[config.mk]
export PLATFORM = asap7
export DESIGN_NAME = painel_scan_ctrl
export DESIGN_NICKNAME = d
export VERILOG_FILES = /design/src/rtl/painel_scan_ctrl_pkg.sv /design/src/rtl/painel_scan_ctrl_sync2.sv /design/src/rtl/painel_scan_ctrl.sv
export SDC_FILE = /design/constraint.sdc
export NUM_CORES = 1
export LEC_CHECK = 0
export ABC_AREA = 1
export BUFFER_PORTS_ARGS = -buffer_cell BUFx2_ASAP7_75t_R
export CORE_MARGIN = 1.5
export CORE_UTILIZATION = 45
export CORNER = BC
export DETAILED_ROUTE_END_ITERATION = 8
export GPL_ROUTABILITY_DRIVEN = 0
export PLACE_DENSITY = 0.63
export SETUP_SLACK_MARGIN = 20.0
export SYNTH_ARGS = -nofsm -noshare
export SYNTH_HDL_FRONTEND = slang
export SYNTH_SLANG_ARGS = --single-unit
export TNS_END_PERCENT = 20
[constraint.sdc]
# times in ps, capacitances in fF
create_clock -name clk -period 205 [get_ports clk]
set_input_delay 41 -clock clk [delete_from_list [all_inputs] [get_ports clk]]
set_output_delay 41 -clock clk [all_outputs]
set_load 2 [all_outputs]
[src/rtl/painel_scan_ctrl_pkg.sv]
// Shared definitions for the 5x7 LED panel sequencer.
// Mode codes, FSM state encodings, panel geometry and a small mode helper.
package painel_defs;

  localparam logic [1:0] MODE_HOLD = 2'b00;
  localparam logic [1:0] MODE_SHR  = 2'b01;
  localparam logic [1:0] MODE_SHL  = 2'b10;
  localparam logic [1:0] MODE_LOAD = 2'b11;

  typedef enum logic [1:0] {
    ST_OFF  = 2'b00,
    ST_LOAD = 2'b01,
    ST_SCAN = 2'b10
  } state_t;

  localparam int NUM_COLS = 7;
  localparam int NUM_ROWS = 5;

  function automatic logic is_shift(input logic [1:0] m);
    return (m == MODE_SHR) || (m == MODE_SHL);
  endfunction

endpackage

[src/rtl/painel_scan_ctrl_sync2.sv]
// Two-flop synchronizer for one raw asynchronous switch bit.
// Ports: clk, rst (sync, active-high), d (raw in), q (synchronized out).
module sync2 (
  input  logic clk,
  input  logic rst,
  input  logic d,
  output logic q
);

  logic meta;

  always_ff @(posedge clk) begin
    if (rst) begin
      meta <= 1'b0;
      q    <= 1'b0;
    end else begin
      meta <= d;
      q    <= meta;
    end
  end

endmodule

[src/rtl/painel_scan_ctrl.sv]
// Panel sequencer: column scan with dead-time blanking plus frame-aligned
// register mode/strobe. Ports: clk, rst, ch0/ch1 raw switches; col_sel,
// col_en scan drive; reg_mode, reg_tick register control; frame_done pulse.
module painel_scan_ctrl #(
  parameter int DIV_SCAN      = 2500,
  parameter int BLANK_CYC     = 250,
  parameter int SCROLL_FRAMES = 20,
  parameter int NUM_COLS      = 7
) (
  input  logic                clk,
  input  logic                rst,
  input  logic                ch0,
  input  logic                ch1,
  output logic [2:0]          col_sel,
  output logic [NUM_COLS-1:0] col_en,
  output logic [1:0]          reg_mode,
  output logic                reg_tick,
  output logic                frame_done
);

  import painel_defs::*;

  localparam int SW = (DIV_SCAN > 1) ? $clog2(DIV_SCAN) : 1;
  localparam int FW = $clog2(SCROLL_FRAMES + 1);

  localparam logic [SW-1:0] SLOT_LAST = SW'(DIV_SCAN - 1);
  localparam logic [SW-1:0] LIT_END   = SW'(DIV_SCAN - BLANK_CYC);
  localparam logic [FW-1:0] FRM_LAST  = FW'(SCROLL_FRAMES - 1);
  localparam logic [2:0]    COL_LAST  = 3'(NUM_COLS - 1);

  logic          sw0;
  logic          sw1;
  logic [1:0]    sw;
  state_t        state;
  logic [SW-1:0] slot;
  logic [2:0]    col;
  logic [FW-1:0] frame;
  logic [1:0]    mode;

  logic slot_last;
  logic frame_end;
  logic lit;

  sync2 u_sync0 (
    .clk (clk),
    .rst (rst),
    .d   (ch0),
    .q   (sw0)
  );

  sync2 u_sync1 (
    .clk (clk),
    .rst (rst),
    .d   (ch1),
    .q   (sw1)
  );

  assign sw        = {sw1, sw0};
  assign slot_last = (slot == SLOT_LAST);
  assign frame_end = (state == ST_SCAN) && slot_last
                   && (col == COL_LAST);
  assign lit       = (state == ST_SCAN) && (slot < LIT_END);

  always_ff @(posedge clk) begin
    if (rst) begin
      state <= ST_OFF;
      slot  <= '0;
      col   <= '0;
      frame <= '0;
      mode  <= MODE_HOLD;
    end else begin
      unique case (state)
        ST_OFF: begin
          slot  <= '0;
          col   <= '0;
          frame <= '0;
          mode  <= sw;
          if (sw == MODE_LOAD)
            state <= ST_LOAD;
          else if (sw != MODE_HOLD)
            state <= ST_SCAN;
        end
        ST_LOAD: begin
          mode  <= MODE_LOAD;
          state <= ST_SCAN;
        end
        ST_SCAN: begin
          if (slot_last) begin
            slot <= '0;
            col  <= (col == COL_LAST) ? 3'd0 : col + 3'd1;
          end else begin
            slot <= slot + SW'(1);
          end
          // Mode is only ever re-sampled here, so registers
          // never change mode mid-frame.
          if (frame_end) begin
            if (sw == MODE_HOLD) begin
              state <= ST_OFF;
              mode  <= MODE_HOLD;
              frame <= '0;
            end else if (sw == MODE_LOAD && mode != MODE_LOAD) begin
              state <= ST_LOAD;
              mode  <= MODE_LOAD;
              frame <= '0;
            end else if (sw != mode) begin
              mode  <= sw;
              frame <= '0;
            end else begin
              frame <= (frame == FRM_LAST) ? '0 : frame + FW'(1);
            end
          end
        end
        default: state <= ST_OFF;
      endcase
    end
  end

  assign col_sel    = col;
  assign frame_done = frame_end;

  always_comb begin
    col_en   = '0;
    reg_mode = MODE_HOLD;
    reg_tick = 1'b0;
    unique case (state)
      ST_LOAD: begin
        reg_mode = MODE_LOAD;
        reg_tick = 1'b1;
      end
      ST_SCAN: begin
        reg_mode = mode;
        if (lit)
          col_en = NUM_COLS'(1) << col;
        // Shift strobe lands on the blanked frame_done cycle
        // and only when the mode is not changing there.
        reg_tick = frame_end && (sw == mode)
                 && (frame == FRM_LAST) && is_shift(mode);
      end
      default: begin
        col_en   = '0;
        reg_mode = MODE_HOLD;
        reg_tick = 1'b0;
      end
    endcase
  end

endmodule

==> impl_table.tex, run 1 <==
\begin{tabular}{lr}
\hline
Metric & Value \\
\hline
\multicolumn{2}{l}{\textbf{Floorplanning}} \\
\quad Die span in x & 11.2 um \\
\quad Core Region & 63.4 um\^{}2 \\
\quad Chip Height & 11.2 um \\
\quad Total die area & 124 um\^{}2 \\
\quad Effective utilization at floorplan & 47.2\% \\
\quad Cell Rows & 29 \\
\quad Total I/O pin count & 18 \\
\multicolumn{2}{l}{\textbf{Finish}} \\
\quad Most frequent cells in the layout & BUFx3\_ASAP7\_75t\_R, INVx1\_ASAP7\_75t\_R, NAND2x1\_ASAP7\_75t\_R, DFFHQNx1\_ASAP7\_75t\_R \\
\quad Most common library cell in the layout ignoring fill and taps & BUFx3\_ASAP7\_75t\_R \\
\quad Fillers & 360 \\
\quad Fraction of layout instances using a drive strength above 1 & 41.4\% \\
\quad Inserted Diodes & 0 \\
\quad Layout Nets & 295 \\
\quad Synth-to-layout area growth & 18.8\% \\
\multicolumn{2}{l}{\textbf{Logic synthesis}} \\
\quad Yosys top cell by area & DFFHQNx1\_ASAP7\_75t\_R \\
\quad Cell variety after synth & 31 \\
\quad Portion of the post-synthesis area used by sequential elements & 27.3\% \\
\quad Synth Warn \# & 1 \\
\quad Synthesized netlist net count & 253 \\
\quad Cell Area, Synth & 29.9 um\^{}2 \\
\quad Cells after Synth & 249 \\
\quad Average cell area after synthesis & 0.120 um\^{}2 \\
\quad Synthesized flop and latch total & 28 \\
\quad Area share of the largest cell type after synthesis & 27.3\% \\
\quad Synth top area cells & DFFHQNx1\_ASAP7\_75t\_R, AOI21x1\_ASAP7\_75t\_R, NAND2x1\_ASAP7\_75t\_R \\
\multicolumn{2}{l}{\textbf{Global route}} \\
\quad Global-route wire length before repair & 873 um \\
\quad Maximum number of pins on one net before global-route repair & 16 \\
\quad Total gr overflow & 0 \\
\quad Aggregate global-route resource usage & 5.35\% \\
\quad Vias in the first global route & 1907 \\
\multicolumn{2}{l}{\textbf{Setup path}} \\
\quad Slowest cell on crit path & DFFHQNx2\_ASAP7\_75t\_R \\
\quad Data required, critical path & 164 ps \\
\quad Kind of critical path & reg -> out \\
\quad Gate family responsible for the most delay along the worst path & simple AND/OR/NAND/NOR gates \\
\quad Kind of capture point of the worst setup path & output pin \\
\quad CP arrival & 196 ps \\
\quad Kind of start point of the critical path & register \\
\quad Slowest stage delay, CP & 54 ps \\
\quad Cell Chain, Critical Path & NAND2x1 -> NOR2x2 -> NAND2x2 -> NOR2x1 -> AND3x1 -> AO21x1 -> BUFx3 \\
\quad Critical-path maximum fanout & 4 \\
\quad Critical path buffers and inverters & 1 \\
\multicolumn{2}{l}{\textbf{Clock tree}} \\
\quad CTS clock-pin slew for the worst setup and hold paths & 37 ps \\
\quad Maximum buffer depth of the clock tree & 2 \\
\quad CTS H-tree lvls & 1 \\
\quad Sink count of the clock tree & 28 \\
\quad Root cell of the clock tree & BUFx2\_ASAP7\_75t\_R \\
\quad Source-to-sink clock delay at the later pin of the worst-skew pair & 40 ps \\
\quad Clock tree from TritonCTS & done \\
\quad Clock buffers created by TritonCTS & 3 \\
\multicolumn{2}{l}{\textbf{Place}} \\
\quad Setup Slack @ Placement & 8.34 ps \\
\quad Number of port buffers & 17 \\
\quad Detail Placement HPWL & 416 um \\
\multicolumn{2}{l}{\textbf{Timing}} \\
\quad Period utilization & 116\% \\
\quad Slew Viols, Final & 0 \\
\quad Final worst-path setup slack & -31.9 ps \\
\quad Total setup violations reported at the end of the flow & 9 \\
\quad Setup repair after global routing missed its margin & yes \\
\quad Clock tree skew after final layout & 4.27 ps \\
\quad Slew margin rel. & 82.7\% \\
\quad Least-Margin Pin Slew & 55.2 ps \\
\quad Hold violation total from the final report & 0 \\
\quad Worst hold-check slack & 10.0 ps \\
\quad Maximum clock frequency & 4220 MHz \\
\quad Minimum period implied by the final worst setup slack & 237 ps \\
\multicolumn{2}{l}{\textbf{Power and ir drop}} \\
\quad P\_leak & 0.0251 uW \\
\quad Power per cell area & 18400 nW/um\^{}2 \\
\quad VDD IR max & 0.00506 V \\
\multicolumn{2}{l}{\textbf{Routing}} \\
\quad Residual antenna-violating net count after detailed routing & 0 \\
\quad Routed len/inst & 1.50 um \\
\quad Number of remaining DRC errors & 0 \\
\quad Via density & 5.96 \\
\quad Routed vias & 2074 \\
\quad Aggregate routed wire length & 522 um \\
\quad DR pass1 iterations & 2 \\
\quad Number of violations reported at the end of detailed-routing iteration 0 & 5 \\
\multicolumn{2}{l}{\textbf{Run status}} \\
\quad Status & finished with violations \\
\quad Violated checks & setup timing \\
\multicolumn{2}{l}{\textbf{Job}} \\
\quad Max-cap viol count & 0 \\
\multicolumn{2}{l}{\textbf{Worst hold path}} \\
\quad Hold/Removal Path Class & in -> reg \\
\hline
\end{tabular}
## report_power, final
part	leakage [uW]	total (uW)	switching, uW	internal, uW
Sequential	0.00478	246	18.3	228
Clock	0.000217	97.2	65.3	31.9
Combinational	0.0201	310	198	111
Total	0.0251	653	282	371
## worst reg2reg max path, stage delays in order (launching register included)
cell and delay, ps:
DFFHQNx2_ASAP7_75t_R 52, BUFx6f_ASAP7_75t_R 16, BUFx3_ASAP7_75t_R 13, BUFx6f_ASAP7_75t_R 12, NOR2x2_ASAP7_75t_R 7, NAND2x1_ASAP7_75t_R 8, NOR2x1_ASAP7_75t_R 9, AOI21x1_ASAP7_75t_R 23
BUFx3_ASAP7_75t_R 24, AO21x1_ASAP7_75t_R 14, AND3x1_ASAP7_75t_R 17
## metal layers
layer / track usage [%] / vias to the layer above / routed length, um
M6: 0 / 0 / 0
M1: - / 882 / -
M5: 0.771 / 0 / 5
M4: 1.79 / 7 / 40
M3: 10.8 / 85 / 256
M7: 0 / - / 0
M2: 12.4 / 1100 / 219
## sequential cells by signal (all words and copies together) (netlist names)
name and cells:
slot 12, frame 5, state 2, col_sel 3
u_sync1.q 1, u_sync0.meta 1, u_sync0.q 1, u_sync1.meta 1
mode 2
## worst paths after layout
| path | start | end | slack [ps] | cells after the start |
|---|---|---|---|---|
| max | slot[9]$_SDFFE_PP0P_ | reg_tick | -32 | 7 |
| min | ch0 | u_sync0.meta$_SDFF_PP0_ | 10 | 2 |
| max reg2reg | slot[8]$_SDFFE_PP0P_ | slot[2]$_SDFFE_PP0P_ | 5 | 10 |
| min reg2reg | u_sync1.meta$_SDFF_PP0_ | u_sync1.q$_SDFF_PP0_ | 36 | 1 |
## what timing repair did
action                                  4_1_cts  5_1_grt
endpoints found under the setup margin       26       29
pin swaps                                    26       28
setup buffers                                 6        6
gates resized for setup                      18        6
hold buffers                                  0        0
## cell type report
type / instances / area [um^2] / share of cell area (%)
Timing Repair Buffer: 44 / 3.98 / 11.2
Sequential cell: 28 / 8.22 / 23.1
Multi-Input combinational cell: 177 / 19.5 / 54.7
Inverter: 37 / 1.88 / 5.28
Tap cell: 58 / 1.69 / 4.75
Clock buffer: 4 / 0.335 / 0.942
## cell families (layout without fill, tap and decap cells)
kind of cell	Yosys count	in the layout	share of synthesized area (%)
and+or+nand+nor	112	112	38.6
xor gates and xnor gates	7	7	3.75
AOI/OAI and AO/OA	58	58	21.4
buffers and inverters	44	85	9.06
DFF	28	28	27.3
## Yosys cell counts
library cell          number
NAND2x2_ASAP7_75t_R        7
BUFx2_ASAP7_75t_R          4
NOR3x1_ASAP7_75t_R         1
OR4x1_ASAP7_75t_R          3
NOR2x1_ASAP7_75t_R        25
XNOR2x2_ASAP7_75t_R        1
NAND3x1_ASAP7_75t_R        6
OA211x2_ASAP7_75t_R        1
AND3x1_ASAP7_75t_R        13
AND3x2_ASAP7_75t_R         1
OR2x2_ASAP7_75t_R          1
INVx4_ASAP7_75t_R          2
INVx3_ASAP7_75t_R          2
AO32x1_ASAP7_75t_R         1
OA21x2_ASAP7_75t_R         7
BUFx12f_ASAP7_75t_R        1
NOR3x2_ASAP7_75t_R         1
OAI21x1_ASAP7_75t_R       12
AOI221x1_ASAP7_75t_R       2
NOR2x2_ASAP7_75t_R         8
INVx2_ASAP7_75t_R          7
AND2x2_ASAP7_75t_R        16
AO21x1_ASAP7_75t_R        15
BUFx6f_ASAP7_75t_R         2
XOR2x2_ASAP7_75t_R         6
AND4x1_ASAP7_75t_R         3
AOI21x1_ASAP7_75t_R       20
INVx1_ASAP7_75t_R         26
AND2x4_ASAP7_75t_R         1
DFFHQNx1_ASAP7_75t_R      28
NAND2x1_ASAP7_75t_R       26
## stage by stage
step / TNS, ps / util, % / power, uW / cells / cell area (um^2)
2_1_floorplan: 0 / - / 508 / 249 / 30.0
3_3_place_gp: 0 / 52.6 / 553 / 332 / 33.4
3_5_place_dp: 0 / 52.6 / 555 / 332 / 33.4
4_1_cts: -312 / 54.8 / 652 / 342 / 34.8
5_1_grt: -336 / 56.1 / 675 / 348 / 35.6
6_report: -265 / 56.1 / 653 / 348 / 35.6
No activity file was read; power rests on OpenSTA's default activity.
==> run 2, diff against run 1 <==
--- a/config.mk
+++ b/config.mk
@@ -6,13 +6,15 @@
 export NUM_CORES = 1
 export LEC_CHECK = 0
 export ABC_AREA = 1
-export BUFFER_PORTS_ARGS = -buffer_cell BUFx2_ASAP7_75t_R
+export BUFFER_PORTS_ARGS = -buffer_cell BUFx4_ASAP7_75t_R
+export CELL_PAD_IN_SITES_DETAIL_PLACEMENT = 0
+export CELL_PAD_IN_SITES_GLOBAL_PLACEMENT = 1
 export CORE_MARGIN = 1.5
 export CORE_UTILIZATION = 45
 export CORNER = BC
 export DETAILED_ROUTE_END_ITERATION = 8
 export GPL_ROUTABILITY_DRIVEN = 0
-export PLACE_DENSITY = 0.63
+export PLACE_DENSITY = 0.76
 export SETUP_SLACK_MARGIN = 20.0
 export SYNTH_ARGS = -nofsm -noshare
 export SYNTH_HDL_FRONTEND = slang
==> impl_table.tex, run 2 (synthesis results as in run 1) <==
\begin{tabular}{lr}
\hline
Metric & Value \\
\hline
\multicolumn{2}{l}{\textbf{Timing}} \\
\quad Minimum period implied by the final worst setup slack & 236 ps \\
\quad Slew Viols, Final & 0 \\
\quad Worst hold-check slack & 13.7 ps \\
\quad Clock tree skew after final layout & 4.17 ps \\
\quad Final worst-path setup slack & -31.1 ps \\
\quad Slew margin rel. & 78.4\% \\
\quad Period utilization & 115\% \\
\quad Hold violation total from the final report & 0 \\
\quad Maximum clock frequency & 4240 MHz \\
\quad Total setup violations reported at the end of the flow & 9 \\
\quad Setup repair after global routing missed its margin & yes \\
\quad Least-Margin Pin Slew & 69.1 ps \\
\multicolumn{2}{l}{\textbf{Power and ir drop}} \\
\quad Power per cell area & 18500 nW/um\^{}2 \\
\quad P\_leak & 0.0247 uW \\
\quad VDD IR max & 0.00534 V \\
\multicolumn{2}{l}{\textbf{Place}} \\
\quad Detail Placement HPWL & 419 um \\
\quad DP Cell Count & 334 \\
\quad Number of port buffers & 17 \\
\multicolumn{2}{l}{\textbf{Routing}} \\
\quad Residual antenna-violating net count after detailed routing & 0 \\
\quad M3 wire length & 248 um \\
\quad DR pass1 iterations & 2 \\
\quad Highest metal layer with signal wires & M5 \\
\quad Routed len/inst & 1.53 um \\
\quad Aggregate routed wire length & 520 um \\
\quad Number of violations reported at the end of detailed-routing iteration 0 & 59 \\
\quad Via density & 5.95 \\
\quad WL M2 & 233 um \\
\quad Routed M4 length & 29 um \\
\quad Number of remaining DRC errors & 0 \\
\quad Routed vias & 2023 \\
\multicolumn{2}{l}{\textbf{Finish}} \\
\quad Utilization after layout & 55.9\% \\
\quad Largest register by flop count & slot \\
\quad Fraction of layout instances using a drive strength above 1 & 39.4\% \\
\quad Most frequent cells in the layout & INVx1\_ASAP7\_75t\_R, DFFHQNx1\_ASAP7\_75t\_R, NAND2x1\_ASAP7\_75t\_R, NOR2x1\_ASAP7\_75t\_R, AOI21x1\_ASAP7\_75t\_R \\
\quad Number of flip-flops in the largest register & 12 \\
\quad Layout Nets & 287 \\
\quad Most common library cell in the layout ignoring fill and taps & INVx1\_ASAP7\_75t\_R \\
\quad Inserted Diodes & 0 \\
\quad Synth-to-layout area growth & 18.5\% \\
\quad Final instance count without filler cells & 340 \\
\quad Fillers & 380 \\
\multicolumn{2}{l}{\textbf{Worst hold path}} \\
\quad Hold/Removal Path Class & in -> reg \\
\multicolumn{2}{l}{\textbf{Clock tree}} \\
\quad Clock tree from TritonCTS & done \\
\quad Maximum buffer depth of the clock tree & 2 \\
\quad Source-to-sink clock delay at the later pin of the worst-skew pair & 41 ps \\
\quad Sink count of the clock tree & 28 \\
\quad Quantity of hold-fixing buffers added after cts & 0 \\
\quad CTS clock-pin slew for the worst setup and hold paths & 38 ps \\
\quad Root cell of the clock tree & BUFx2\_ASAP7\_75t\_R \\
\quad Clock buffers created by TritonCTS & 3 \\
\quad CTS H-tree lvls & 1 \\
\multicolumn{2}{l}{\textbf{Job}} \\
\quad Max-cap viol count & 0 \\
\multicolumn{2}{l}{\textbf{Floorplanning}} \\
\quad Chip Height & 11.2 um \\
\quad Total I/O pin count & 18 \\
\quad Effective utilization at floorplan & 47.2\% \\
\quad Core Region & 63.4 um\^{}2 \\
\quad Die span in x & 11.2 um \\
\quad Total die area & 124 um\^{}2 \\
\quad Cell Rows & 29 \\
\multicolumn{2}{l}{\textbf{Setup path}} \\
\quad Kind of critical path & reg -> out \\
\quad CP arrival & 195 ps \\
\quad Data required, critical path & 164 ps \\
\quad Kind of start point of the critical path & register \\
\quad Critical-path maximum fanout & 7 \\
\quad Kind of capture point of the worst setup path & output pin \\
\multicolumn{2}{l}{\textbf{Global route}} \\
\quad Maximum number of pins on one net before global-route repair & 17 \\
\quad Aggregate global-route resource usage & 5.35\% \\
\quad Global-route wire length before repair & 872 um \\
\quad Total gr overflow & 0 \\
\quad Vias in the first global route & 1938 \\
\multicolumn{2}{l}{\textbf{Run status}} \\
\quad Violated checks & setup timing \\
\quad Status & finished with violations \\
\hline
\end{tabular}
run 2: changes by cell type in the layout (fill, tap and decap cells not counted), sizes merged:
cell	change
BUF	-9
INV	+1
run 2: repair_timing:
action                                  in CTS  in global routing
setup buffers                                1                  1
endpoints found under the setup margin      25                 29
gates resized for setup                     18                 12
gates cloned                                 0                  0
pin swaps                                   35                 16
run 2: cell type report:
cell class | instances | area, um^2 | area share [%]
well taps | 58 | 1.69 | 4.77
inverters | 37 | 1.88 | 5.30
repair buffers | 36 | 3.85 | 10.9
clock buffers | 3 | 0.219 | 0.617
flip-flops and latches | 28 | 8.21 | 23.1
multi-input cells | 177 | 19.6 | 55.1
clock inverters | 1 | 0.0729 | 0.206
run 2: where the power goes:
group          leakage [uW]  internal (uW)  switching, uW
combinational        0.0198            120            202
clock              0.000179           23.3           68.7
sequential          0.00473            228           14.5
run 2: path summary, 6_finish.rpt:
kind	end	start	slack (ps)	cells after the start
worst max-delay path	col_en[4]	slot[1]$_SDFFE_PP0P_	-31	6
worst min-delay path	u_sync1.meta$_SDFF_PP0_	ch1	14	2
worst max register to register	state[1]$_SDFFE_PP0P_	slot[2]$_SDFFE_PP0P_	8	9
worst min register to register	u_sync0.q$_SDFF_PP0_	u_sync0.meta$_SDFF_PP0_	35	1
run 2: layer usage:
layer  track usage, %  up-vias
M6                  0        0
M3               10.6       47
M5               1.04        0
M1                  -      865
M7                  0        -
M4               1.49       10
M2               12.7     1101
run 2: through the flow:
step / setup WS [ps] / setup TNS [ps] / instance area, um^2 / total power, uW
final: -31.1 / -267 / 35.5 / 656
after global routing: -39.1 / -343 / 35.5 / 679
after CTS: -37.6 / -323 / 34.8 / 658
after floorplan: 20.4 / 0 / 30.0 / 508
after global placement: 9.18 / 0 / 34.0 / 565
after detailed placement: 8.64 / 0 / 34.0 / 565
run 2: critical path, cell delays in order, from the launching register on:
cell and delay, ps:
DFFHQNx1_ASAP7_75t_R 51, AND2x2_ASAP7_75t_R 20, OR4x1_ASAP7_75t_R 26, OAI21x1_ASAP7_75t_R 14, NOR2x2_ASAP7_75t_R 14, AND2x2_ASAP7_75t_R 18
BUFx6f_ASAP7_75t_R 12
==> run 3, diff against run 2 <==
--- a/config.mk
+++ b/config.mk
@@ -12,11 +12,13 @@
 export CORE_MARGIN = 1.5
 export CORE_UTILIZATION = 45
 export CORNER = BC
+export CTS_BUF_LIST = BUFx4_ASAP7_75t_R BUFx8_ASAP7_75t_R
 export DETAILED_ROUTE_END_ITERATION = 8
 export GPL_ROUTABILITY_DRIVEN = 0
+export GPL_TIMING_DRIVEN = 0
 export PLACE_DENSITY = 0.76
 export SETUP_SLACK_MARGIN = 20.0
 export SYNTH_ARGS = -nofsm -noshare
 export SYNTH_HDL_FRONTEND = slang
 export SYNTH_SLANG_ARGS = --single-unit
-export TNS_END_PERCENT = 20
+export TNS_END_PERCENT = 1
==> impl_table.tex, run 3 (synthesis results as in run 1) <==
\begin{tabular}{lr}
\hline
Metric & Value \\
\hline
\multicolumn{2}{l}{\textbf{Floorplanning}} \\
\quad Die span in x & 11.2 um \\
\quad Total die area & 124 um\^{}2 \\
\quad Total I/O pin count & 18 \\
\quad Core Region & 63.4 um\^{}2 \\
\quad Chip Height & 11.2 um \\
\quad Effective utilization at floorplan & 47.2\% \\
\quad Cell Rows & 29 \\
\multicolumn{2}{l}{\textbf{Finish}} \\
\quad Most frequent cells in the layout & INVx1\_ASAP7\_75t\_R, NAND2x1\_ASAP7\_75t\_R, DFFHQNx1\_ASAP7\_75t\_R, NOR2x1\_ASAP7\_75t\_R, AOI21x1\_ASAP7\_75t\_R \\
\quad Final instance count without filler cells & 341 \\
\quad Layout Nets & 288 \\
\quad Utilization after layout & 56.4\% \\
\quad Largest register by flop count & slot \\
\quad Inserted Diodes & 0 \\
\quad Fraction of layout instances using a drive strength above 1 & 39.9\% \\
\quad Most common library cell in the layout ignoring fill and taps & INVx1\_ASAP7\_75t\_R \\
\quad Synth-to-layout area growth & 19.5\% \\
\quad Number of flip-flops in the largest register & 12 \\
\multicolumn{2}{l}{\textbf{Clock tree}} \\
\quad Clock buffers created by TritonCTS & 3 \\
\quad Root cell of the clock tree & BUFx4\_ASAP7\_75t\_R \\
\quad Clock tree from TritonCTS & done \\
\quad Sink count of the clock tree & 28 \\
\quad CTS clock-pin slew for the worst setup and hold paths & 24 ps \\
\quad Source-to-sink clock delay at the later pin of the worst-skew pair & 43 ps \\
\quad CTS H-tree lvls & 1 \\
\quad Maximum buffer depth of the clock tree & 2 \\
\multicolumn{2}{l}{\textbf{Timing}} \\
\quad Final worst-path setup slack & -37.3 ps \\
\quad Worst hold-check slack & 12.8 ps \\
\quad Period utilization & 118\% \\
\quad Hold violation total from the final report & 0 \\
\quad Minimum period implied by the final worst setup slack & 242 ps \\
\quad Total Negative Setup Slacks & -306 ps \\
\quad Clock tree skew after final layout & 3.29 ps \\
\quad Setup repair after global routing missed its margin & yes \\
\quad Slew Viols, Final & 0 \\
\quad Least-Margin Pin Slew & 71.0 ps \\
\quad Slew margin rel. & 77.8\% \\
\quad Total setup violations reported at the end of the flow & 11 \\
\quad Maximum clock frequency & 4130 MHz \\
\multicolumn{2}{l}{\textbf{Worst hold path}} \\
\quad Hold/Removal Path Class & in -> reg \\
\multicolumn{2}{l}{\textbf{Setup path}} \\
\quad Gate family responsible for the most delay along the worst path & simple AND/OR/NAND/NOR gates \\
\quad Critical path buffers and inverters & 1 \\
\quad Slowest cell on crit path & DFFHQNx1\_ASAP7\_75t\_R \\
\quad Kind of start point of the critical path & register \\
\quad Critical-path maximum fanout & 7 \\
\quad Cell Chain, Critical Path & AND2x2 -> OR4x1 -> OAI21x1 -> NOR2x2 -> AND2x2 -> BUFx6f \\
\quad Kind of critical path & reg -> out \\
\quad Most prevalent standard cell on the critical path & AND2x2\_ASAP7\_75t\_R \\
\quad Slowest stage delay, CP & 49 ps \\
\quad Data required, critical path & 164 ps \\
\quad Kind of capture point of the worst setup path & output pin \\
\quad CP arrival & 201 ps \\
\multicolumn{2}{l}{\textbf{Routing}} \\
\quad Residual antenna-violating net count after detailed routing & 0 \\
\quad Routed len/inst & 1.57 um \\
\quad DR pass1 iterations & 2 \\
\quad Aggregate routed wire length & 537 um \\
\quad Via density & 6.04 \\
\quad Number of remaining DRC errors & 0 \\
\quad Number of violations reported at the end of detailed-routing iteration 0 & 46 \\
\quad Routed vias & 2058 \\
\multicolumn{2}{l}{\textbf{Place}} \\
\quad Number of port buffers & 17 \\
\quad Detail Placement HPWL & 404 um \\
\quad DP Cell Count & 324 \\
\multicolumn{2}{l}{\textbf{Power and ir drop}} \\
\quad Pwr Total & 671 uW \\
\quad P\_leak & 0.0256 uW \\
\quad VDD IR max & 0.00443 V \\
\quad Power per cell area & 18700 nW/um\^{}2 \\
\multicolumn{2}{l}{\textbf{Run status}} \\
\quad Status & finished with violations \\
\quad Violated checks & setup timing \\
\multicolumn{2}{l}{\textbf{Global route}} \\
\quad Global-route wire length before repair & 878 um \\
\quad Aggregate global-route resource usage & 5.49\% \\
\quad Maximum number of pins on one net before global-route repair & 17 \\
\quad Total gr overflow & 0 \\
\quad Vias in the first global route & 1856 \\
\multicolumn{2}{l}{\textbf{Job}} \\
\quad Max-cap viol count & 0 \\
\hline
\end{tabular}
run 3: area by class of cell:
cell class              instances  area [um^2]
clock inverters                 1       0.0729
fillers                       369         27.6
flip-flops and latches         28         8.22
clock buffers                   3        0.306
inverters                      37         1.91
well taps                      58         1.69
multi-input cells             177         19.5
plain buffers                   7        0.816
repair buffers                 30         3.30
run 3: power breakdown:
part	internal (uW)	total (uW)	switching [uW]
clock network	38.4	107	68.1
registers	227	239	11.4
logic	120	325	206
total	385	671	286
run 3: per-stage QoR:
step           cell area [um^2]  setup WS (ps)
6_report                   35.8          -37.3
5_1_grt                    35.8          -42.9
4_1_cts                    35.3          -42.6
3_5_place_dp               33.4          -9.98
3_3_place_gp               33.4          -10.5
2_1_floorplan              30.0           20.4
run 3: final timing paths:
| path | from | end | slack (ps) | cells past startpoint |
|---|---|---|---|---|
| max reg2reg | slot[2]$_SDFFE_PP0P_ | mode[0]$_SDFFE_PP0P_ | 10 | 9 |
| min reg2reg | u_sync0.meta$_SDFF_PP0_ | u_sync0.q$_SDFF_PP0_ | 34 | 1 |
| max | slot[1]$_SDFFE_PP0P_ | col_en[4] | -37 | 6 |
| min | ch1 | u_sync1.meta$_SDFF_PP0_ | 13 | 2 |
run 3: routing by layer:
metal  up-vias  wire length [um]  global-route usage (%)
M5           0                 6                    1.01
M2        1119               242                    13.5
M3          63               252                    10.5
M6           0                 0                       0
M1         868                 -                       -
M7           -                 0                       0
M4           8                36                    1.56
run 3: timing repair:
action | 4_1_cts | 5_1_grt
gates resized for setup | 25 | 7
hold buffers | 0 | 0
endpoints found under the hold margin | 0 | 0
setup buffers | 11 | 2
pin swaps | 27 | 11
endpoints found under the setup margin | 23 | 23
